This run uses the ASAP7 PDK with modified .lib files. The gates' delay, capacitance and power values were changed, so the results differ from those of the original ASAP7. The other PDK files (.lef, .gds, wire RC) are unchanged.

--- src/rtl/divisor_pkg.sv ---
// Shared types for the divisor arbiter: FSM states, response error codes
// and the round-robin pointer advance.
package divisor_pkg;

    typedef enum logic [1:0] {IDLE, ISSUE, WAIT, RESP} arb_state_t;

    typedef enum logic [1:0] {ERR_OK, ERR_DIV0, ERR_TMO} div_err_t;

    function automatic int rr_next(input int id, input int n);
        return (id + 1 == n) ? 0 : id + 1;
    endfunction

endpackage

--- src/rtl/divisor_arbiter_rr.sv ---
// Combinational round-robin picker: first asserted request at or above ptr,
// wrapping around, reported both one-hot and as an index.
module rr_arbiter #(
    parameter int N  = 4,
    parameter int IW = $clog2(N)
) (
    input  logic [N-1:0]  req,
    input  logic [IW-1:0] ptr,
    output logic [N-1:0]  grant_onehot,
    output logic [IW-1:0] grant_id
);

    always_comb begin
        logic          found;
        logic [IW-1:0] idx;
        grant_onehot = '0;
        grant_id     = '0;
        found        = 1'b0;
        idx          = '0;
        for (int k = 0; k < N; k++) begin
            idx = IW'((int'(ptr) + k) % N);
            if (!found && req[idx]) begin
                found             = 1'b1;
                grant_onehot[idx] = 1'b1;
                grant_id          = idx;
            end
        end
    end

endmodule

--- src/rtl/divisor_arbiter.sv ---
// Shares one sequential divisor core among N_REQ requesters: round-robin grant,
// one division in flight, div-by-zero bypass and a START->DONE watchdog.
module divisor_arbiter
    import divisor_pkg::*;
#(
    parameter int tamanyo = 32,
    parameter int N_REQ   = 4,
    parameter int TIMEOUT = 64
) (
    input  logic                       CLK,
    input  logic                       RST,
    input  logic [N_REQ-1:0]           req_valid,
    output logic [N_REQ-1:0]           req_ready,
    input  logic [N_REQ*tamanyo-1:0]   req_num,
    input  logic [N_REQ*tamanyo-1:0]   req_den,
    output logic [N_REQ-1:0]           rsp_valid,
    input  logic [N_REQ-1:0]           rsp_ready,
    output logic [tamanyo-1:0]         rsp_coc,
    output logic [tamanyo-1:0]         rsp_res,
    output logic [1:0]                 rsp_err,
    output logic                       START,
    output logic [tamanyo-1:0]         NUMERADOR,
    output logic [tamanyo-1:0]         DENOMINADOR,
    input  logic [tamanyo-1:0]         COC,
    input  logic [tamanyo-1:0]         RES,
    input  logic                       DONE,
    output logic                       busy
);

    localparam int IW = $clog2(N_REQ);
    localparam int CW = $clog2(TIMEOUT);

    arb_state_t state;
    div_err_t   err_q;

    logic [IW-1:0]                  rr_ptr, owner, grant_id;
    logic [N_REQ-1:0]               grant_oh;
    logic [CW-1:0]                  cnt;
    logic [N_REQ-1:0][tamanyo-1:0]  num_v, den_v;
    logic [tamanyo-1:0]             gnum, gden;

    assign num_v = req_num;
    assign den_v = req_den;
    assign gnum  = num_v[grant_id];
    assign gden  = den_v[grant_id];

    rr_arbiter #(.N(N_REQ), .IW(IW)) u_rr (
        .req          (req_valid),
        .ptr          (rr_ptr),
        .grant_onehot (grant_oh),
        .grant_id     (grant_id)
    );

    // Gated by RST so no handshake can be lost while the FSM is held in reset.
    assign req_ready = (state == IDLE && !RST) ? grant_oh : '0;
    assign busy      = (state != IDLE);
    assign rsp_err   = err_q;

    always_comb begin
        rsp_valid = '0;
        if (state == RESP) rsp_valid[owner] = 1'b1;
    end

    always_ff @(posedge CLK) begin
        if (RST) begin
            state       <= IDLE;
            rr_ptr      <= '0;
            owner       <= '0;
            cnt         <= '0;
            START       <= 1'b0;
            NUMERADOR   <= '0;
            DENOMINADOR <= '0;
            rsp_coc     <= '0;
            rsp_res     <= '0;
            err_q       <= ERR_OK;
        end else begin
            START <= 1'b0;
            case (state)
                IDLE: if (|req_valid) begin
                    owner <= grant_id;
                    if (gden == '0) begin
                        // Core is left alone: operands keep their old values.
                        rsp_coc <= '1;
                        rsp_res <= gnum;
                        err_q   <= ERR_DIV0;
                        state   <= RESP;
                    end else begin
                        NUMERADOR   <= gnum;
                        DENOMINADOR <= gden;
                        state       <= ISSUE;
                    end
                end
                ISSUE: begin
                    START <= 1'b1;
                    cnt   <= '0;
                    state <= WAIT;
                end
                WAIT: begin
                    if (DONE) begin
                        rsp_coc <= COC;
                        rsp_res <= RES;
                        err_q   <= ERR_OK;
                        state   <= RESP;
                    end else if (cnt == CW'(TIMEOUT - 1)) begin
                        rsp_coc <= '0;
                        rsp_res <= '0;
                        err_q   <= ERR_TMO;
                        state   <= RESP;
                    end else begin
                        cnt <= cnt + CW'(1);
                    end
                end
                RESP: if (rsp_ready[owner]) begin
                    rr_ptr <= IW'(rr_next(int'(owner), N_REQ));
                    state  <= IDLE;
                end
                default: state <= IDLE;
            endcase
        end
    end

endmodule

--- config.mk ---
export PLATFORM = asap7
export DESIGN_NAME = divisor_arbiter
export DESIGN_NICKNAME = d
export VERILOG_FILES = /design/src/rtl/divisor_pkg.sv /design/src/rtl/divisor_arbiter_rr.sv /design/src/rtl/divisor_arbiter.sv
export SDC_FILE = /design/constraint.sdc
export NUM_CORES = 1
export LEC_CHECK = 0
export BC_NLDM_LIB_FILES = /design/modified/asap7sc7p5t_AO_RVT_FF_nldm_211120.lib /design/modified/asap7sc7p5t_INVBUF_RVT_FF_nldm_220122.lib /design/modified/asap7sc7p5t_OA_RVT_FF_nldm_211120.lib /design/modified/asap7sc7p5t_SIMPLE_RVT_FF_nldm_211120.lib /design/modified/asap7sc7p5t_SEQ_RVT_FF_nldm_220123.lib
export BUFFER_PORTS_ARGS = -buffer_cell BUFx4_ASAP7_75t_R
export CORE_MARGIN = 1
export CORE_UTILIZATION = 29
export CORNER = BC
export DETAILED_ROUTE_END_ITERATION = 12
export SLEW_MARGIN = 5
export SYNTH_ARGS = -nofsm -noshare
export SYNTH_HDL_FRONTEND = slang
export SYNTH_SLANG_ARGS = --single-unit
--- constraint.sdc ---
# times in ps, capacitances in fF
create_clock -name CLK -period 310 [get_ports CLK]
set_clock_uncertainty 5 [all_clocks]
set_input_delay 15.5 -clock CLK [delete_from_list [all_inputs] [get_ports CLK]]
set_output_delay 15.5 -clock CLK [all_outputs]
set_load 10 [all_outputs]
--- asap7_excerpts/config.mk ---
# From asap7/config.mk (excerpt)
# A value set with ?= is a default, which the design's own settings replace.
export DONT_USE_CELLS          = *x1p*_ASAP7* *xp*_ASAP7*
export DONT_USE_CELLS          += SDF* ICG*
export MIN_ROUTING_LAYER       ?= M2
export MIN_CLK_ROUTING_LAYER   ?= M4
export MAX_ROUTING_LAYER       ?= M7
--- asap7_excerpts/tech.lef ---
# From asap7/lef/asap7_tech_1x_201209.lef (excerpt)
LAYER M2
  TYPE ROUTING ;
  DIRECTION HORIZONTAL ;
  WIDTH 0.018 ;
  PITCH 0.045 0.036 ;
END M2
LAYER M3
  TYPE ROUTING ;
  DIRECTION VERTICAL ;
  PITCH 0.036 ;
  WIDTH 0.018 ;
END M3
LAYER M4
  TYPE ROUTING ;
  DIRECTION HORIZONTAL ;
  PITCH 0.048 ;
  WIDTH 0.024 ;
END M4
LAYER M5
  TYPE ROUTING ;
  DIRECTION VERTICAL ;
  PITCH 0.048 ;
  WIDTH 0.024 ;
END M5
LAYER M6
  TYPE ROUTING ;
  DIRECTION HORIZONTAL ;
  PITCH 0.064 ;
  WIDTH 0.032 ;
END M6
LAYER M7
  TYPE ROUTING ;
  DIRECTION VERTICAL ;
  PITCH 0.064 ;
  WIDTH 0.032 ;
  TYPE ROUTING ;
  DIRECTION VERTICAL ;
END M7
# From asap7/lef/asap7sc7p5t_28_R_1x_220121a.lef (excerpt)
SITE asap7sc7p5t
  CLASS CORE ;
  SIZE 0.054 BY 0.270 ;
END asap7sc7p5t
--- asap7_excerpts/setRC.tcl ---
# From asap7/setRC.tcl (excerpt)
# Resistance in kohm and capacitance in fF, per um of wire. Final timing uses extracted values instead.
set_layer_rc -layer M2 -resistance 4.62311E-02 -capacitance 1.84542E-01
set_layer_rc -layer M3 -resistance 3.63251E-02 -capacitance 1.53955E-01
set_layer_rc -layer M4 -resistance 2.03083E-02 -capacitance 1.89434E-01
set_layer_rc -layer M5 -resistance 1.93005E-02 -capacitance 1.71593E-01
set_layer_rc -layer M6 -resistance 1.18619E-02 -capacitance 1.76146E-01
set_layer_rc -layer M7 -resistance 1.25311E-02 -capacitance 1.47030E-01
set_wire_rc -signal -resistance 3.23151E-02 -capacitance 1.73323E-01
set_wire_rc -clock -resistance 5.13971E-02 -capacitance 1.44549E-01
--- asap7_excerpts/modified/cells.lib ---
/* Modified .lib (not the original ASAP7 values) */
/* Excerpt of the modified library that the flow read. It holds, for a selection of cell families,
   the type with the most instances after synthesis of the first run. It also covers part of the
   worst setup path after layout of the first run. Some of that path's arcs have their delay table,
   with only the index points near the path's slews and loads. Where several tables fit an arc's
   edges, the slowest sets its delay; tables that set no delay on this path are left out. The other
   tables are samples, cut to their first index points. All files have the units and conditions of
   the first. Other cells, attributes and tables are omitted. */
/* /design/modified/asap7sc7p5t_AO_RVT_FF_nldm_211120.lib (modified) */
library (asap7sc7p5t_AO_RVT_FF_nldm_211120) {
  delay_model : table_lookup;
  capacitive_load_unit (1,ff);
  leakage_power_unit : "1pW";
  time_unit : "1ps";
  voltage_unit : "1V";
  nom_voltage : 0.77;
  lu_table_template (delay_template_7x7_x1) {
    variable_1 : input_net_transition;
    variable_2 : total_output_net_capacitance;
  }
  power_lut_template (power_template_7x7_x1) {
    variable_1 : input_transition_time;
    variable_2 : total_output_net_capacitance;
  }
  cell (AO211x2_ASAP7_75t_R) {
    area : 0.23328;
    pin (Y) {
      direction : output;
      function : "(A1 * A2) + (B) + (C)";
      max_capacitance : 92.16;
      timing () {
        related_pin : "A2";
        timing_sense : positive_unate;
        timing_type : combinational;
        cell_fall (delay_template_7x7_x1) {
          index_1 ("20, 40");
          index_2 ("1.44, 2.88");
          values ( \
            "15.5671, 17.5112", \
            "17.5412, 19.5076" \
          );
        }
      }
    }
    pin (A1) {
      direction : input;
      capacitance : 1.11892;
    }
    pin (A2) {
      direction : input;
      capacitance : 1.06029;
    }
    pin (B) {
      direction : input;
      capacitance : 1.01224;
    }
    pin (C) {
      direction : input;
      capacitance : 1.05735;
    }
  }
  cell (AO21x1_ASAP7_75t_R) {
    area : 0.08748;
    leakage_power () {
      value : 77.0942;
    }
    pin (Y) {
      direction : output;
      function : "(A1 * A2) + (B)";
      max_capacitance : 46.08;
      internal_power () {
        related_pin : "B";
        when : "(!A1 * !A2)";
        rise_power (power_template_7x7_x1) {
          index_1 ("5, 10, 20");
          index_2 ("0.72, 1.44");
          values ( \
            "0.0784747, 0.0821665", \
            "0.0747067, 0.0777445", \
            "0.0725004, 0.0752541" \
          );
        }
      }
    }
    pin (A1) {
      direction : input;
      capacitance : 0.694409;
    }
    pin (A2) {
      direction : input;
      capacitance : 0.710274;
    }
    pin (B) {
      direction : input;
      capacitance : 0.710599;
    }
  }
  cell (AOI221x1_ASAP7_75t_R) {
    area : 0.20412;
    pin (Y) {
      direction : output;
      function : "(!A1 * !B1 * !C) + (!A1 * !B2 * !C) + (!A2 * !B1 * !C) + (!A2 * !B2 * !C)";
      max_capacitance : 46.08;
      timing () {
        related_pin : "A2";
        timing_sense : negative_unate;
        timing_type : combinational;
        when : "(A1 * B1 * !B2 * !C)";
        cell_rise (delay_template_7x7_x1) {
          index_1 ("5, 10, 20, 40");
          index_2 ("0.72, 1.44");
          values ( \
            "8.28118, 10.433", \
            "9.14152, 11.3019", \
            "10.4887, 12.7822", \
            "12.2778, 14.8184" \
          );
        }
      }
    }
    pin (A1) {
      direction : input;
      capacitance : 1.09274;
    }
    pin (A2) {
      direction : input;
      capacitance : 1.04127;
    }
    pin (B1) {
      direction : input;
      capacitance : 1.09542;
    }
    pin (B2) {
      direction : input;
      capacitance : 1.04966;
    }
    pin (C) {
      direction : input;
      capacitance : 1.06774;
    }
  }
}
/* /design/modified/asap7sc7p5t_INVBUF_RVT_FF_nldm_220122.lib (modified) */
library (asap7sc7p5t_INVBUF_RVT_FF_nldm_211120) {
  lu_table_template (delay_template_7x7_x1) {
    variable_1 : input_net_transition;
    variable_2 : total_output_net_capacitance;
  }
  cell (BUFx2_ASAP7_75t_R) {
    area : 0.0729;
    leakage_power () {
      value : 46.9684;
    }
    pin (Y) {
      direction : output;
      function : "A";
      max_capacitance : 92.16;
    }
    pin (A) {
      direction : input;
      capacitance : 0.54819;
    }
  }
  cell (BUFx3_ASAP7_75t_R) {
    area : 0.08748;
    pin (Y) {
      direction : output;
      function : "A";
      max_capacitance : 92.16;
      timing () {
        related_pin : "A";
        timing_sense : positive_unate;
        timing_type : combinational;
        cell_fall (delay_template_7x7_x1) {
          index_1 ("20, 40");
          index_2 ("1.44, 2.88, 5.76");
          values ( \
            "18.8983, 20.6991, 23.7395", \
            "24.0317, 25.9767, 29.152" \
          );
        }
      }
    }
    pin (A) {
      direction : input;
      capacitance : 0.658837;
    }
  }
  cell (INVx1_ASAP7_75t_R) {
    area : 0.04374;
    leakage_power () {
      value : 23.8098;
    }
    pin (Y) {
      direction : output;
      function : "!A";
      max_capacitance : 46.08;
      timing () {
        related_pin : "A";
        timing_sense : negative_unate;
        timing_type : combinational;
        cell_rise (delay_template_7x7_x1) {
          index_1 ("5, 10");
          index_2 ("0.72, 1.44, 2.88");
          values ( \
            "3.7066, 5.11599, 7.87579", \
            "4.76141, 6.31614, 9.0635" \
          );
        }
      }
    }
    pin (A) {
      direction : input;
      capacitance : 0.861482;
    }
  }
}
/* /design/modified/asap7sc7p5t_OA_RVT_FF_nldm_211120.lib (modified) */
library (asap7sc7p5t_OA_RVT_FF_nldm_211120) {
  lu_table_template (delay_template_7x7_x1) {
    variable_1 : input_net_transition;
    variable_2 : total_output_net_capacitance;
  }
  power_lut_template (power_template_7x7_x1) {
    variable_1 : input_transition_time;
    variable_2 : total_output_net_capacitance;
  }
  cell (OA211x2_ASAP7_75t_R) {
    area : 0.11664;
    leakage_power () {
      value : 75.8103;
    }
    pin (Y) {
      direction : output;
      function : "(A1 * B * C) + (A2 * B * C)";
      max_capacitance : 92.16;
      internal_power () {
        related_pin : "C";
        when : "(!A1 * A2 * B)";
        rise_power (power_template_7x7_x1) {
          index_1 ("5, 10, 20");
          index_2 ("1.44, 2.88");
          values ( \
            "0.164472, 0.168772", \
            "0.162947, 0.167101", \
            "0.161054, 0.164563" \
          );
        }
      }
    }
    pin (A1) {
      direction : input;
      capacitance : 0.541166;
    }
    pin (A2) {
      direction : input;
      capacitance : 0.570419;
    }
    pin (B) {
      direction : input;
      capacitance : 0.437017;
    }
    pin (C) {
      direction : input;
      capacitance : 0.447261;
    }
  }
  cell (OAI21x1_ASAP7_75t_R) {
    area : 0.11664;
    pin (Y) {
      direction : output;
      function : "(!A1 * !A2) + (!B)";
      max_capacitance : 46.08;
      timing () {
        related_pin : "B";
        timing_sense : negative_unate;
        timing_type : combinational;
        when : "(!A1 * A2)";
        cell_fall (delay_template_7x7_x1) {
          index_1 ("10, 20");
          index_2 ("1.44, 2.88, 5.76");
          values ( \
            "9.83561, 12.9126, 19.0721", \
            "12.3258, 15.9951, 22.2466" \
          );
        }
      }
    }
    pin (A1) {
      direction : input;
      capacitance : 1.23921;
    }
    pin (A2) {
      direction : input;
      capacitance : 1.07892;
    }
    pin (B) {
      direction : input;
      capacitance : 1.37889;
    }
  }
}
/* /design/modified/asap7sc7p5t_SIMPLE_RVT_FF_nldm_211120.lib (modified) */
library (asap7sc7p5t_SIMPLE_RVT_FF_nldm_250407) {
  lu_table_template (delay_template_7x7) {
    variable_1 : input_net_transition;
    variable_2 : total_output_net_capacitance;
  }
  cell (AND2x2_ASAP7_75t_R) {
    area : 0.08748;
    cell_leakage_power : 80.4228;
    leakage_power () {
      value : 80.4228;
    }
    pin (Y) {
      direction : output;
      function : "(A * B)";
      max_capacitance : 92.16;
    }
    pin (A) {
      direction : input;
      capacitance : 0.599459;
    }
    pin (B) {
      direction : input;
      capacitance : 0.611632;
    }
  }
  cell (AND4x2_ASAP7_75t_R) {
    area : 0.11664;
    pin (Y) {
      direction : output;
      function : "(A * B * C * D)";
      max_capacitance : 92.16;
      timing () {
        related_pin : "C";
        timing_sense : positive_unate;
        timing_type : combinational;
        cell_rise (delay_template_7x7) {
          index_1 ("10, 20, 40");
          index_2 ("1.44, 2.88, 5.76, 11.52");
          values ( \
            "28.1015, 31.5368, 37.1274, 46.5561", \
            "29.6229, 33.0553, 38.6421, 48.0722", \
            "32.321, 35.8246, 41.4684, 50.9346" \
          );
        }
      }
    }
    pin (A) {
      direction : input;
      capacitance : 0.696259;
    }
    pin (B) {
      direction : input;
      capacitance : 0.650461;
    }
    pin (C) {
      direction : input;
      capacitance : 0.648049;
    }
    pin (D) {
      direction : input;
      capacitance : 0.666844;
    }
  }
  cell (NAND2x1_ASAP7_75t_R) {
    area : 0.08748;
    cell_leakage_power : 39.4323;
    leakage_power () {
      value : 39.4323;
    }
    pin (Y) {
      direction : output;
      function : "(!A) + (!B)";
      max_capacitance : 46.08;
    }
    pin (A) {
      direction : input;
      capacitance : 1.0574;
    }
    pin (B) {
      direction : input;
      capacitance : 1.05894;
    }
  }
  cell (NAND2x2_ASAP7_75t_R) {
    area : 0.1458;
    pin (Y) {
      direction : output;
      function : "(!A) + (!B)";
      max_capacitance : 92.16;
      timing () {
        related_pin : "A";
        timing_sense : negative_unate;
        timing_type : combinational;
        cell_rise (delay_template_7x7) {
          index_1 ("20, 40");
          index_2 ("1.44, 2.88");
          values ( \
            "13.8145, 16.56", \
            "18.5065, 22.0375" \
          );
        }
      }
    }
    pin (A) {
      direction : input;
      capacitance : 2.05711;
    }
    pin (B) {
      direction : input;
      capacitance : 2.17732;
    }
  }
  cell (NOR2x1_ASAP7_75t_R) {
    area : 0.08748;
    cell_leakage_power : 48.1665;
    leakage_power () {
      value : 48.1665;
    }
    pin (Y) {
      direction : output;
      function : "(!A * !B)";
      max_capacitance : 46.08;
      timing () {
        related_pin : "A";
        timing_sense : negative_unate;
        timing_type : combinational;
        cell_rise (delay_template_7x7) {
          index_1 ("5, 10, 20");
          index_2 ("0.72, 1.44, 2.88");
          values ( \
            "6.17799, 7.89804, 11.2622", \
            "7.28769, 9.06264, 12.4437", \
            "8.71734, 10.8336, 14.5904" \
          );
        }
      }
    }
    pin (A) {
      direction : input;
      capacitance : 0.980496;
    }
    pin (B) {
      direction : input;
      capacitance : 0.993771;
    }
  }
  cell (OR3x1_ASAP7_75t_R) {
    area : 0.08748;
    cell_leakage_power : 63.3418;
    leakage_power () {
      value : 63.3418;
    }
    pin (Y) {
      direction : output;
      function : "(A) + (B) + (C)";
      max_capacitance : 46.08;
      timing () {
        related_pin : "A";
        timing_sense : positive_unate;
        timing_type : combinational;
        cell_rise (delay_template_7x7) {
          index_1 ("5, 10, 20");
          index_2 ("0.72, 1.44");
          values ( \
            "11.4834, 13.876", \
            "13.101, 15.4967", \
            "15.3106, 17.7408" \
          );
        }
      }
    }
    pin (A) {
      direction : input;
      capacitance : 0.614473;
    }
    pin (B) {
      direction : input;
      capacitance : 0.576396;
    }
    pin (C) {
      direction : input;
      capacitance : 0.607492;
    }
  }
  cell (XOR2x2_ASAP7_75t_R) {
    area : 0.16038;
    cell_leakage_power : 126.176;
    leakage_power () {
      value : 126.176;
    }
    pin (Y) {
      direction : output;
      function : "(A * !B) + (!A * B)";
      max_capacitance : 92.16;
      timing () {
        related_pin : "A";
        timing_sense : non_unate;
        timing_type : combinational;
        cell_rise (delay_template_7x7) {
          index_1 ("5, 10, 20");
          index_2 ("1.44, 2.88");
          values ( \
            "23.2362, 25.8367", \
            "24.7122, 27.3169", \
            "27.2792, 29.886" \
          );
        }
      }
    }
    pin (A) {
      direction : input;
      capacitance : 1.05558;
    }
    pin (B) {
      direction : input;
      capacitance : 1.14664;
    }
  }
}
/* /design/modified/asap7sc7p5t_SEQ_RVT_FF_nldm_220123.lib (modified) */
library (asap7sc7p5t_SEQ_RVT_FF_nldm_220123) {
  lu_table_template (delay_template_7x7) {
    variable_1 : input_net_transition;
    variable_2 : total_output_net_capacitance;
  }
  power_lut_template (passive_power_template_7x1) {
    variable_1 : input_transition_time;
  }
  cell (DFFHQNx1_ASAP7_75t_R) {
    area : 0.2916;
    leakage_power () {
      value : 147.684;
    }
    pin (QN) {
      direction : output;
      function : "IQN";
      max_capacitance : 46.08;
    }
    pin (CLK) {
      direction : input;
      capacitance : 0.584651;
      internal_power () {
        when : "(!D * !QN)";
        fall_power (passive_power_template_7x1) {
          index_1 ("5, 10, 20");
          values ( \
            "0.664244, 0.658882, 0.65411" \
          );
        }
      }
    }
    pin (D) {
      direction : input;
      capacitance : 0.695912;
    }
    ff (IQN,IQNN) {
      clocked_on : "CLK";
      next_state : "!D";
    }
  }
  cell (DFFHQNx2_ASAP7_75t_R) {
    area : 0.30618;
    pin (QN) {
      direction : output;
      function : "IQN";
      max_capacitance : 92.16;
      timing () {
        related_pin : "CLK";
        timing_sense : non_unate;
        timing_type : rising_edge;
        cell_fall (delay_template_7x7) {
          index_1 ("10, 20");
          index_2 ("5.76, 11.52, 23.04");
          values ( \
            "52.5818, 62.4702, 78.4457", \
            "55.3419, 65.231, 81.207" \
          );
        }
      }
    }
    pin (CLK) {
      direction : input;
      capacitance : 0.584594;
    }
    pin (D) {
      direction : input;
      capacitance : 0.696139;
    }
    ff (IQN,IQNN) {
      clocked_on : "CLK";
      next_state : "!D";
    }
  }
}
(results with the modified .lib)
The excerpt's cells in the synthesized netlist of the first run.
Cells by type: INVx1 (count 146, total area 6.386 sq um); DFFHQNx1 (count 143, total area 41.699 sq um); OA211x2 (count 130, total area 15.163 sq um); AO21x1 (count 104, total area 9.098 sq um); BUFx2 (count 104, total area 7.582 sq um); AND2x2 (count 101, total area 8.835 sq um); AO211x2 (count 48, total area 11.197 sq um); NOR2x1 (count 38, total area 3.324 sq um); OR3x1 (count 36, total area 3.149 sq um); AOI221x1 (count 33, total area 6.736 sq um); OAI21x1 (count 13, total area 1.516 sq um); NAND2x1 (count 13, total area 1.137 sq um); BUFx3 (count 8, total area 0.700 sq um); XOR2x2 (count 2, total area 0.321 sq um); NAND2x2 (count 2, total area 0.292 sq um); other types (21) (count 295, total area 38.797 sq um); total (count 1216, total area 155.933 sq um).

Cell delays on the worst setup path of the routed design of the first run. With extracted wires. A load is pins plus wire; the timer also models wire resistance, so a delay can differ from the table's value at that load.

Path type: flip-flop to flip-flop. Launch clock arrival: 68.0 ps.

Arcs: DFFHQNx2 (timing arc CLK to QN, transitions rise to fall, wire delay to the input 0.0 ps, input transition 12.9 ps, fanout 4, output load 6.06 fF, cell delay 53.8 ps, arrival at the output 121.7 ps); NAND2x2 (timing arc A to Y, transitions fall to rise, wire delay to the input 0.3 ps, input transition 30.1 ps, fanout 3, output load 2.24 fF, cell delay 17.9 ps, arrival at the output 140.0 ps); AO21x2 (timing arc A1 to Y, transitions rise to rise, wire delay to the input 0.1 ps, input transition 19.0 ps, fanout 5, output load 5.73 fF, cell delay 18.7 ps, arrival at the output 158.8 ps); OAI21x1 (timing arc B to Y, transitions rise to fall, wire delay to the input 0.4 ps, input transition 17.0 ps, fanout 3, output load 2.57 fF, cell delay 14.2 ps, arrival at the output 173.4 ps); BUFx3 (timing arc A to Y, transitions fall to fall, wire delay to the input 0.4 ps, input transition 21.4 ps, fanout 1, output load 2.70 fF, cell delay 20.7 ps, arrival at the output 194.5 ps); BUFx16f (timing arc A to Y, transitions fall to fall, wire delay to the input 0.3 ps, input transition 9.4 ps, fanout 24, output load 28.62 fF, cell delay 21.2 ps, arrival at the output 216.0 ps); AO211x2 (timing arc A2 to Y, transitions fall to fall, wire delay to the input 5.7 ps, input transition 26.0 ps, fanout 2, output load 2.27 fF, cell delay 17.2 ps, arrival at the output 238.9 ps); AOI22x1 (timing arc B1 to Y, transitions fall to rise, wire delay to the input 0.2 ps, input transition 8.1 ps, fanout 1, output load 0.69 fF, cell delay 7.8 ps, arrival at the output 246.9 ps); AND5x1 (timing arc D to Y, transitions rise to rise, wire delay to the input 0.1 ps, input transition 9.6 ps, fanout 1, output load 1.14 fF, cell delay 32.4 ps, arrival at the output 279.4 ps); AND4x2 (timing arc C to Y, transitions rise to rise, wire delay to the input 0.2 ps, input transition 15.1 ps, fanout 4, output load 5.55 fF, cell delay 36.8 ps, arrival at the output 316.3 ps); BUFx6f (timing arc A to Y, transitions rise to rise, wire delay to the input 1.8 ps, input transition 27.4 ps, fanout 4, output load 4.07 fF, cell delay 19.2 ps, arrival at the output 337.3 ps); OAI21x1 (timing arc A2 to Y, transitions rise to fall, wire delay to the input 0.5 ps, input transition 9.3 ps, fanout 5, output load 8.65 fF, cell delay 23.1 ps, arrival at the output 360.9 ps); BUFx6f (timing arc A to Y, transitions fall to fall, wire delay to the input 1.7 ps, input transition 48.7 ps, fanout 7, output load 9.61 fF, cell delay 27.7 ps, arrival at the output 390.3 ps); AOI221x1 (timing arc A2 to Y, transitions fall to rise, wire delay to the input 1.9 ps, input transition 17.3 ps, fanout 1, output load 0.83 fF, cell delay 10.5 ps, arrival at the output 402.6 ps).

Arrival: 402.7 ps. Data required time: 357.0 ps. Setup slack: -45.7 ps.

(results with the modified .lib)
==> results of run 1 <==
flip-flops by register name, summed over array words and instances, names as in the netlist, 2 cells and up:
signal / cells
DENOMINADOR: 32
NUMERADOR: 32
rsp_coc: 32
rsp_res: 32
cnt: 6
owner: 2
rr_ptr: 2
rsp_err: 2
state: 2
cell usage after synthesis (all sizes together):
master / number / share of area, %
AOI221: 33 / 4.3
NAND2: 15 / 0.92
OA211: 130 / 9.7
INV: 147 / 4.1
OA22: 1 / 0.094
NOR2: 39 / 2.2
XOR2: 2 / 0.21
AO211: 48 / 7.2
AND5: 4 / 0.30
AND4: 2 / 0.13
NAND3: 1 / 0.10
OR3: 36 / 2.0
AOI22: 12 / 1.1
AO31: 32 / 4.8
BUF: 136 / 8.0
OR2: 15 / 0.84
OAI21: 13 / 0.97
OR4: 9 / 0.59
AND2: 101 / 5.7
AO221: 1 / 0.094
OA21: 71 / 4.6
AOI211: 40 / 4.5
AO21: 105 / 5.9
AOI21: 10 / 0.75
AND3: 66 / 3.7
AO22: 1 / 0.084
OR5: 3 / 0.22
DFFHQN: 143 / 27
kinds of logic (layout without fill, tap and decap cells):
kind of cell           after synthesis  after routing  synth area share (%)
AO/OA/AOI/OAI                      497            497                  44.2
AND/OR/NAND/NOR                    291            291                  16.7
buffers and inverters              283           1137                  12.2
flip-flops                         143            143                  26.7
XOR/XNOR                             2              2                 0.206
path summary, 6_finish.rpt:
check	endpoint	start	slack, ps	cells after the start
max	rsp_res[23]$_SDFFE_PP0P_	rr_ptr[0]$_SDFFE_PP0P_	-46	13
min	rsp_res[8]$_SDFFE_PP0P_	RES[8]	5	6
max reg2reg	rsp_res[23]$_SDFFE_PP0P_	rr_ptr[0]$_SDFFE_PP0P_	-46	13
min reg2reg	rsp_err[0]$_SDFFE_PP0P_	rsp_err[0]$_SDFFE_PP0P_	34	1
worst max-delay path, cell delays in order (launching register included):
cell      delay (ps)
DFFHQNx2          54
NAND2x2           18
AO21x2            19
OAI21x1           14
BUFx3             21
BUFx16f           21
AO211x2           17
AOI22x1            8
AND5x1            32
AND4x2            37
BUFx6f            19
OAI21x1           23
BUFx6f            28
AOI221x1          10
power groups by stage:
stage | logic [mW] | clock network [mW] | registers, mW
finish | 1.50 | 0.970 | 0.823
global route | 1.55 | 1.01 | 0.827
CTS | 1.48 | 0.982 | 0.823
detailed placement | 1.32 | 0 | 0.843
global placement | 1.32 | 0 | 0.843
floorplan | 0.940 | 0 | 0.829
routing by layer:
layer  share of wire (%)  global-route usage, %
M2                    38                   22.2
M7                     0                      0
M5                   7.3                   4.90
M3                    46                   19.9
M6                     0                      0
M4                   9.2                   4.15
layout make-up:
cell class / instances / area [um2] / share of cell area [%]
flip-flops and latches: 143 / 41.7 / 16.9
repair buffers: 958 / 90.3 / 36.5
inverters: 147 / 6.46 / 2.61
clock buffers: 18 / 5.63 / 2.28
multi-input cells: 790 / 95.5 / 38.6
well taps: 170 / 4.96 / 2.00
clock inverters: 14 / 2.78 / 1.13
stage by stage:
stage / setup WS [ps] / util, % / setup TNS (ps)
3_5_place_dp: -51.8 / 38.6 / -5257
3_3_place_gp: -47.9 / 38.6 / -4786
4_1_cts: -41.0 / 46.2 / -4631
6_report: -45.7 / 46.6 / -5013
2_1_floorplan: -37.4 / - / -4161
5_1_grt: -47.9 / 46.6 / -5444
what timing repair did:
item / in CTS / in global routing
hold buffers: 369 / 3
setup endpoints to repair: 130 / 131
hold endpoints to repair: 130 / 3
gates cloned: 16 / 3
pin swaps: 43 / 10
setup buffers: 17 / 11
gates resized for setup: 66 / 10
==> impl_metrics.csv, run 1 <==
group,metric,value,unit
outcome,outcome,"complete, but fails checks",
die,ios,471,
yosys,synth_area_per_cell,0.128,um2
cts,cts_tree,"built",
setup_path,crit_path_end_kind,"register",
finish,antenna_cells,0,
power,power_frac_seq,25.0,%
finish,final_cell_mix,"BUFx4, BUFx2, INVx1",
power,power.internal,1.95,mW
setup_path,required,357,ps
setup_path,cp.arrival,403,ps
yosys,synth_cell_type_count,36,
setup_path,cp_max_fo,24,
finish,drive_above_1_share,67.8,%
finish,final_common_cell,"BUFx4",
detailed_routing,vias,15600,
detailed_routing,vias_per_cell,6.95,
die,rows,85,
sta,hold_slack,4.67,ps
die,core-area,530,um2
die,dieHeight,25.2,um
placed_design,dpl_cell_area,205,um2
global_route,grt_pass1_vias,14800,
yosys,synth-seq-area-share,26.7,%
detailed_routing,drtIter0Drc,280,
yosys,syn-cell-area,156,um2
detailed_routing,antenna_left,0,
placed_design,port_buffers,470,
sta,setup-violations-final,130,
global_route,grt_pass1_wl,8270,um
power,ir_drop,5.45,mV
finish,nets,2388,
power,switchingPower,1.34,mW
cts,numCtsBuffers,17,
global_route,globalRouteOverflowTotal,0,
power,p_leak,117,nW
yosys,syn_inst,1216,
global_route,grt_usage,10.4,%
sta,rsz0062_at_grt,"true",
worst_hold_path,min_path_type,"in -> reg",
finish,fillers,2491,
die,die_w,25.2,um
flow_run,drv_cap,0,
placed_design,dpl.hpwl,4080,um
yosys,yosys_register_bits,143,
die,die-area,634,um2
outcome,violations,"negative setup slack",
sta,finalHoldViolations,0,
detailed_routing,totalWireLength,5580,um
detailed_routing,wl_per_cell,2.49,um
finish,area_growth,58.6,%
yosys,yosysWarningCount,1,
power,swShare,40.6,%
sta,final.setup.worst_slack,-45.7,ps
sta,period_share,115,%
cts,clk_latency,68,ps
cts,cts_root_buffer,"BUFx8",
detailed_routing,wl_m2,2090,um
power,power.total,3.29,mW
detailed_routing,firstDrtPassIters,4,
sta,drv_slew,0,
setup_path,cp-start-kind,"register",
power,pwr-share-clk,29.5,%
power,powerDensity,13300,nW/um2
cts,clockBufferDepth,2,
die,start_util,29.4,%
finish,final_cells,2240,
detailed_routing,route.m3.wl,2560,um
sta,layout_min_cycle_time,356,ps
global_route,grt_max_degree,65,
sta,worst_slew_pin_slew,215,ps
yosys,syn_nets,1547,
finish,postLayoutCellArea,247,um2
cts,cts.clk_slew.worst_paths,13,ps
setup_path,crit_type,"reg -> reg",
power,combPwrFrac,45.5,%
cts,clock-sinks,143,
sta,relSlewSlack,32.8,%
placed_design,globalplace.congestion,0.587,
cts,cts_max_level,4,
placed_design,dp_cells,1793,
detailed_routing,m4_length,512,um
sta,clock.fmax,2.81,GHz
detailed_routing,route.detailed.drc,0,
(Power assumes the default switching activity.)
==> run 2: changes to the inputs <==
--- a/config.mk
+++ b/config.mk
@@ -5,6 +5,7 @@
 export SDC_FILE = /design/constraint.sdc
 export NUM_CORES = 1
 export LEC_CHECK = 0
+export ABC_AREA = 1
 export BC_NLDM_LIB_FILES = /design/modified/asap7sc7p5t_AO_RVT_FF_nldm_211120.lib /design/modified/asap7sc7p5t_INVBUF_RVT_FF_nldm_220122.lib /design/modified/asap7sc7p5t_OA_RVT_FF_nldm_211120.lib /design/modified/asap7sc7p5t_SIMPLE_RVT_FF_nldm_211120.lib /design/modified/asap7sc7p5t_SEQ_RVT_FF_nldm_220123.lib
 export BUFFER_PORTS_ARGS = -buffer_cell BUFx4_ASAP7_75t_R
 export CORE_MARGIN = 1
(results with the modified .lib)
==> impl_metrics.csv, run 2 <==
group,metric,value,unit
yosys,syn_inst,1602,
yosys,syn-cell-area,182,um2
yosys,yosysWarningCount,1,
global_route,grt_pass1_wl,9300,um
detailed_routing,drtIter0Drc,235,
setup_path,crit_path_end_kind,"register",
yosys,ys_top_cells_by_area,"DFFHQNx1, AOI21x1, AOI211x1, OAI21x1, INVx1",
global_route,grt_usage,10.2,%
worst_hold_path,hold_path_depth,7,
detailed_routing,route.detailed.drc,0,
die,rows,92,
yosys,synthFlopType,"DFFHQNx1",
placed_design,dpl.hpwl,4900,um
detailed_routing,vias_per_cell,6.45,
die,start_util,29.4,%
yosys,yosysTopAreaCell,"DFFHQNx1",
setup_path,crit_start,"rr_ptr[0]$_SDFFE_PP0P_",
power,p_leak,126,nW
worst_hold_path,min_path_type,"in -> reg",
setup_path,cp_max_fo,17,
die,core-area,621,um2
outcome,outcome,"complete, but fails checks",
setup_path,critPathMaxStageDelay,45,ps
finish,nets,2859,
power,ir_drop,6.58,mV
sta,relSlewSlack,46.9,%
die,die-area,733,um2
sta,final.setup.worst_slack,-76.5,ps
setup_path,cp.arrival,436,ps
placed_design,globalplace.congestion,0.597,
global_route,grt_max_degree,66,
setup_path,r2r-start,"rr_ptr[0]$_SDFFE_PP0P_",
setup_path,crit_end,"rsp_res[6]$_SDFFE_PP0P_",
finish,final_cell_mix,"BUFx4, INVx1, BUFx2",
die,die_w,27.1,um
setup_path,timing.rr.end,"rsp_res[6]$_SDFFE_PP0P_",
placed_design,dp_cells,2311,
sta,rsz0062_at_grt,"true",
detailed_routing,wl_per_cell,2.29,um
finish,area_growth,60.3,%
setup_path,crit_type,"reg -> reg",
detailed_routing,firstDrtPassIters,4,
cts,cts_max_level,4,
sta,clock.fmax,2.59,GHz
setup_path,slowest_stage,"DFFHQNx1",
setup_path,cp-start-kind,"register",
die,dieHeight,27.1,um
die,ios,471,
cts,cts_root_buffer,"BUFx8",
detailed_routing,totalWireLength,6230,um
cts,cts_tree,"built",
setup_path,required,360,ps
detailed_routing,vias,17600,
cts,clk_latency,67,ps
cts,numCtsBuffers,17,
setup_path,r2r_setup_slack,-76,ps
outcome,violations,"negative setup slack",
global_route,grt_pass1_vias,17200,
setup_path,r2r_cells,22,
finish,final_common_cell,"BUFx4",
sta,period_share,125,%
finish,antenna_cells,0,
sta,setup-violations-final,135,
sta,worst_slew_pin_slew,170,ps
detailed_routing,antenna_left,0,
yosys,yosys_register_bits,143,
placed_design,port_buffers,470,
sta,drv_slew,0,
finish,postLayoutCoreUtil,47.1,%
yosys,yosys-top-cells-count,"INVx1, AOI21x1, NOR2x1",
sta,layout_min_cycle_time,386,ps
yosys,synth_area_per_cell,0.114,um2
global_route,globalRouteOverflowTotal,0,
yosys,yosysMostFrequentCell,"INVx1",
yosys,synth_cell_type_count,32,
yosys,synth-seq-area-share,22.9,%
sta,finalHoldViolations,0,
setup_path,crit_path_cell_trace,"BUFx6f > BUFx3 > NAND2x1 > AOI21x1 > NOR2x2 > NAND2x1 > NOR2x2 > BUFx6f > BUFx12f > AOI211x1 > INVx1 > AOI21x1 > NOR2x1 > NAND2x1 > NOR2x1 > NAND2x1 > NOR2x1 > AOI21x1 > BUFx6f > BUFx12f > OAI21x1 > AOI21x1",
flow_run,drv_cap,0,
yosys,async_flop_share,0,%
cts,cts.clk_slew.worst_paths,13,ps
cts,clockBufferDepth,2,
yosys,synth_top_area_share,22.9,%
cts,clock-sinks,143,
yosys,syn_nets,1933,
finish,final_cells,2725,
power,powerDensity,16300,nW/um2
finish,drive_above_1_share,49.7,%
-- run 2: timing repair --
action                                 in CTS  in global routing
setup endpoints to repair                 135                135
gates cloned                               12                 10
setup buffers                              14                  8
endpoints found under the hold margin     132                  6
resized for setup                          55                 61
hold buffers                              332                  6
pin swaps                                   3                 15
-- run 2: worst min-delay path by stage --
stage / slack [ps] / start / to
2_1_floorplan: 23 / req_den[0] / DENOMINADOR[0]$_SDFFE_PP0P_
3_3_place_gp: 31 / rsp_err[0]$_SDFFE_PP0P_ / rsp_err[0]$_SDFFE_PP0P_
3_5_place_dp: 31 / rsp_err[0]$_SDFFE_PP0P_ / rsp_err[0]$_SDFFE_PP0P_
4_1_cts: 0.05 / COC[15] / rsp_coc[15]$_SDFFE_PP0P_
5_1_grt: 0.3 / RES[13] / rsp_res[13]$_SDFFE_PP0P_
6_report: 2 / req_den[0] / DENOMINADOR[0]$_SDFFE_PP0P_
-- run 2: where the power goes --
group | internal [mW] | switching [mW] | total, mW
Clock | 0.514 | 0.433 | 0.947
Combinational | 1.15 | 1.76 | 2.92
Sequential | 0.827 | 0.0620 | 0.889
-- run 2: cell type report --
type                            instances  area [um2]
Clock buffer                           17        5.31
Multi-Input combinational cell        940         116
Inverter                              384        17.0
Fill cell                            3025         329
Tap cell                              184        5.37
Clock inverter                         15        2.67
Sequential cell                       143        41.7
Timing Repair Buffer                 1042         104
-- run 2: metrics by stage --
| step | worst slack (ps) | power, mW | TNS [ps] | cell area [um2] | hold WS (ps) |
|---|---|---|---|---|---|
| after floorplan | -57.9 | 2.80 | -6558 | 189 | 22.9 |
| after detailed placement | -76.8 | 3.53 | -8745 | 249 | 31.2 |
| after global placement | -71.2 | 3.52 | -8035 | 249 | 30.7 |
| after CTS | -73.4 | 4.68 | -8636 | 286 | 0.0493 |
| final | -76.5 | 4.76 | -9133 | 292 | 2.24 |
| after global routing | -88.3 | 4.91 | -10792 | 292 | 0.303 |
-- run 2: cell families after synthesis --
family / count (synthesis) / synth area share, %
AOI/OAI and AO/OA: 611 / 42.2
DFF: 143 / 22.9
buffers and inverters: 520 / 15.8
and+or+nand+nor: 326 / 18.9
xor gates and xnor gates: 2 / 0.176
-- run 2: layer usage --
layer	up-vias	global-route usage (%)	wire length, um
M7	-	0	0
M6	0	0	0
M5	0	3.91	395
M4	345	4.20	634
M3	1014	19.3	2850
M2	9208	22.3	2360
M1	7012	-	-
-- run 2: worst max-delay path, delay by kind of cell (launching register included) --
| family | cells | cell delay [ps] |
|---|---|---|
| AND/OR/NAND/NOR | 9 | 109 |
| buffers and inverters | 7 | 127 |
| flip-flops | 1 | 45 |
| AO/OA/AOI/OAI | 6 | 65 |
==> run 3: changes to the inputs <==
--- a/config.mk
+++ b/config.mk
@@ -11,7 +11,9 @@
 export CORE_MARGIN = 1
 export CORE_UTILIZATION = 29
 export CORNER = BC
+export CTS_BUF_LIST = BUFx4_ASAP7_75t_R
 export DETAILED_ROUTE_END_ITERATION = 12
+export GPL_TIMING_DRIVEN = 0
 export SLEW_MARGIN = 5
 export SYNTH_ARGS = -nofsm -noshare
 export SYNTH_HDL_FRONTEND = slang
(results with the modified .lib)
==> impl_metrics.csv, run 3 (synthesized netlist as in run 2, its figures left out) <==
group,metric,value,unit
setup_path,cp-start-kind,"register",
sta,drv_slew,0,
global_route,grt_pass1_vias,17700,
setup_path,cp_num_buf_inv,9,
detailed_routing,firstDrtPassIters,5,
power,ir_drop,4.19,mV
placed_design,dp_cells,2253,
finish,postLayoutCellArea,292,um2
global_route,grt_pass1_wl,9940,um
placed_design,port_buffers,467,
cts,cts_tree,"built",
power,power.total,4.26,mW
global_route,grt.m4_usage,3.74,%
global_route,use_m3,21.9,%
finish,final_cells,2817,
power,powerDensity,14600,nW/um2
placed_design,dpl.hpwl,5450,um
cts,clk_latency,69,ps
setup_path,critPathMaxStageDelay,42,ps
cts,clock-sinks,143,
sta,finalHoldViolations,0,
detailed_routing,vias_per_cell,6.54,
finish,antenna_cells,0,
setup_path,cp_max_fo,8,
setup_path,crit_family,"buffers and inverters",
global_route,top_usage_layer,"M2",
setup_path,slowest_stage,"DFFHQNx1",
setup_path,crit_type,"reg -> reg",
sta,relSlewSlack,78.9,%
worst_hold_path,min_path_type,"in -> reg",
detailed_routing,totalWireLength,6870,um
global_route,grt_max_degree,17,
sta,period_share,129,%
cts,cts_max_level,4,
placed_design,dpl_cell_area,242,um2
detailed_routing,drtIter0Drc,201,
cts,clockBufferDepth,2,
setup_path,r2r-start,"rr_ptr[0]$_SDFFE_PP0P_",
setup_path,r2r_cells,25,
sta,final.setup.worst_slack,-89.1,ps
sta,rsz0062_at_grt,"true",
die,die-area,733,um2
worst_hold_path,hold_path.startpoint,"req_num[101]",
finish,area_growth,60.2,%
setup_path,crit_path_end_kind,"register",
detailed_routing,wl_per_cell,2.44,um
die,start_util,29.4,%
cts,cts_root_buffer,"BUFx4",
worst_hold_path,hold_path_depth,6,
setup_path,r2r_setup_slack,-89,ps
detailed_routing,antenna_left,0,
finish,drive_above_1_share,51.7,%
cts,numCtsBuffers,17,
placed_design,globalplace.congestion,0.634,
global_route,grt_use_m2,24.4,%
finish,nets,2951,
worst_hold_path,min_to,"NUMERADOR[5]$_SDFFE_PP0P_",
outcome,violations,"negative setup slack",
sta,layout_min_cycle_time,399,ps
finish,final_cell_mix,"BUFx2, BUFx4, INVx1",
power,p_leak,124,nW
flow_run,drv_cap,0,
detailed_routing,route.detailed.drc,0,
die,ios,471,
finish,final_common_cell,"BUFx2",
die,die_w,27.1,um
detailed_routing,vias,18400,
die,rows,92,
setup_path,required,359,ps
setup_path,timing.rr.end,"rsp_coc[10]$_SDFFE_PP0P_",
setup_path,path_common_cell,"NOR2x1",
sta,clock.fmax,2.51,GHz
global_route,globalRouteOverflowTotal,0,
die,core-area,621,um2
outcome,outcome,"complete, but fails checks",
cts,cts.clk_slew.worst_paths,28,ps
die,dieHeight,27.1,um
global_route,grt_usage,11.0,%
sta,setup-violations-final,134,
sta,worst_slew_pin_slew,67.4,ps
setup_path,cp.arrival,448,ps
-- run 3: changes by cell type in the layout (fill, tap and decap cells not counted), sizes merged --
| cell | delta |
|---|---|
| CKINVDC | -5 |
| BUF | +94 |
| INV | +4 |
| NOR2 | -1 |
-- run 3: worst max-delay path by stage --
stage	slack (ps)	from	cells past startpoint	end
finish	-89	rr_ptr[0]$_SDFFE_PP0P_	25	rsp_coc[10]$_SDFFE_PP0P_
global route	-103	rr_ptr[0]$_SDFFE_PP0P_	25	rsp_coc[14]$_SDFFE_PP0P_
CTS	-83	rr_ptr[0]$_SDFFE_PP0P_	22	rsp_coc[23]$_SDFFE_PP0P_
detailed placement	-120	rr_ptr[0]$_SDFFE_PP0P_	21	rsp_res[31]$_SDFFE_PP0P_
global placement	-118	rr_ptr[0]$_SDFFE_PP0P_	22	rsp_res[25]$_SDFFE_PP0P_
floorplan	-58	rr_ptr[0]$_SDFFE_PP0P_	23	rsp_coc[11]$_SDFFE_PP0P_
-- run 3: tightest hold or removal path, stage by stage --
cell      delay, ps
BUFx4            17
OA21x2           17
OA21x2           12
AO21x1           17
NOR2x2            8
AOI211x1          6
-- run 3: routing by layer --
metal,vias to the layer above,routed length (um)
M7,-,0
M6,0,3
M5,2,387
M4,327,704
M3,1240,3210
M2,9669,2560
M1,7196,-
-- run 3: repair_timing --
| action | in CTS | in global routing |
|---|---|---|
| gates resized for setup | 121 | 46 |
| setup buffers | 46 | 12 |
| endpoints found under the setup margin | 136 | 136 |
| cloned | 13 | 13 |
| endpoints found under the hold margin | 140 | 6 |
| hold buffers | 442 | 6 |
| pin swaps | 29 | 13 |
-- run 3: power by group --
group | leakage (nW) | internal, mW | switching, mW | total (mW)
clock | 1.33 | 0.165 | 0.315 | 0.480
combinational | 100 | 1.10 | 1.80 | 2.90
sequential | 22.6 | 0.822 | 0.0617 | 0.884
total | 124 | 2.09 | 2.17 | 4.26
-- run 3: final cells by class --
type / instances / area, um2
buffer: 136 / 18.3
timing repair buffer: 998 / 90.5
clock inverter: 13 / 1.05
inverter: 384 / 16.9
multi-input combinational: 939 / 116
clock buffer: 19 / 1.94
tap: 184 / 5.37
fill: 3050 / 329
sequential: 143 / 41.7
timing repair inverter: 1 / 0.0583
-- run 3: stage by stage --
stage                     setup WS, ps  TNS, ps  hold WS, ps  util (%)
after floorplan                  -57.9    -6558         22.9         -
after global placement            -118   -13233         30.7      39.0
after detailed placement          -120   -13437         31.8      39.0
after CTS                        -82.6   -10054       0.0613      46.3
after global routing              -103   -12534      -0.0193      47.1
final                            -89.1   -10680         4.96      47.1
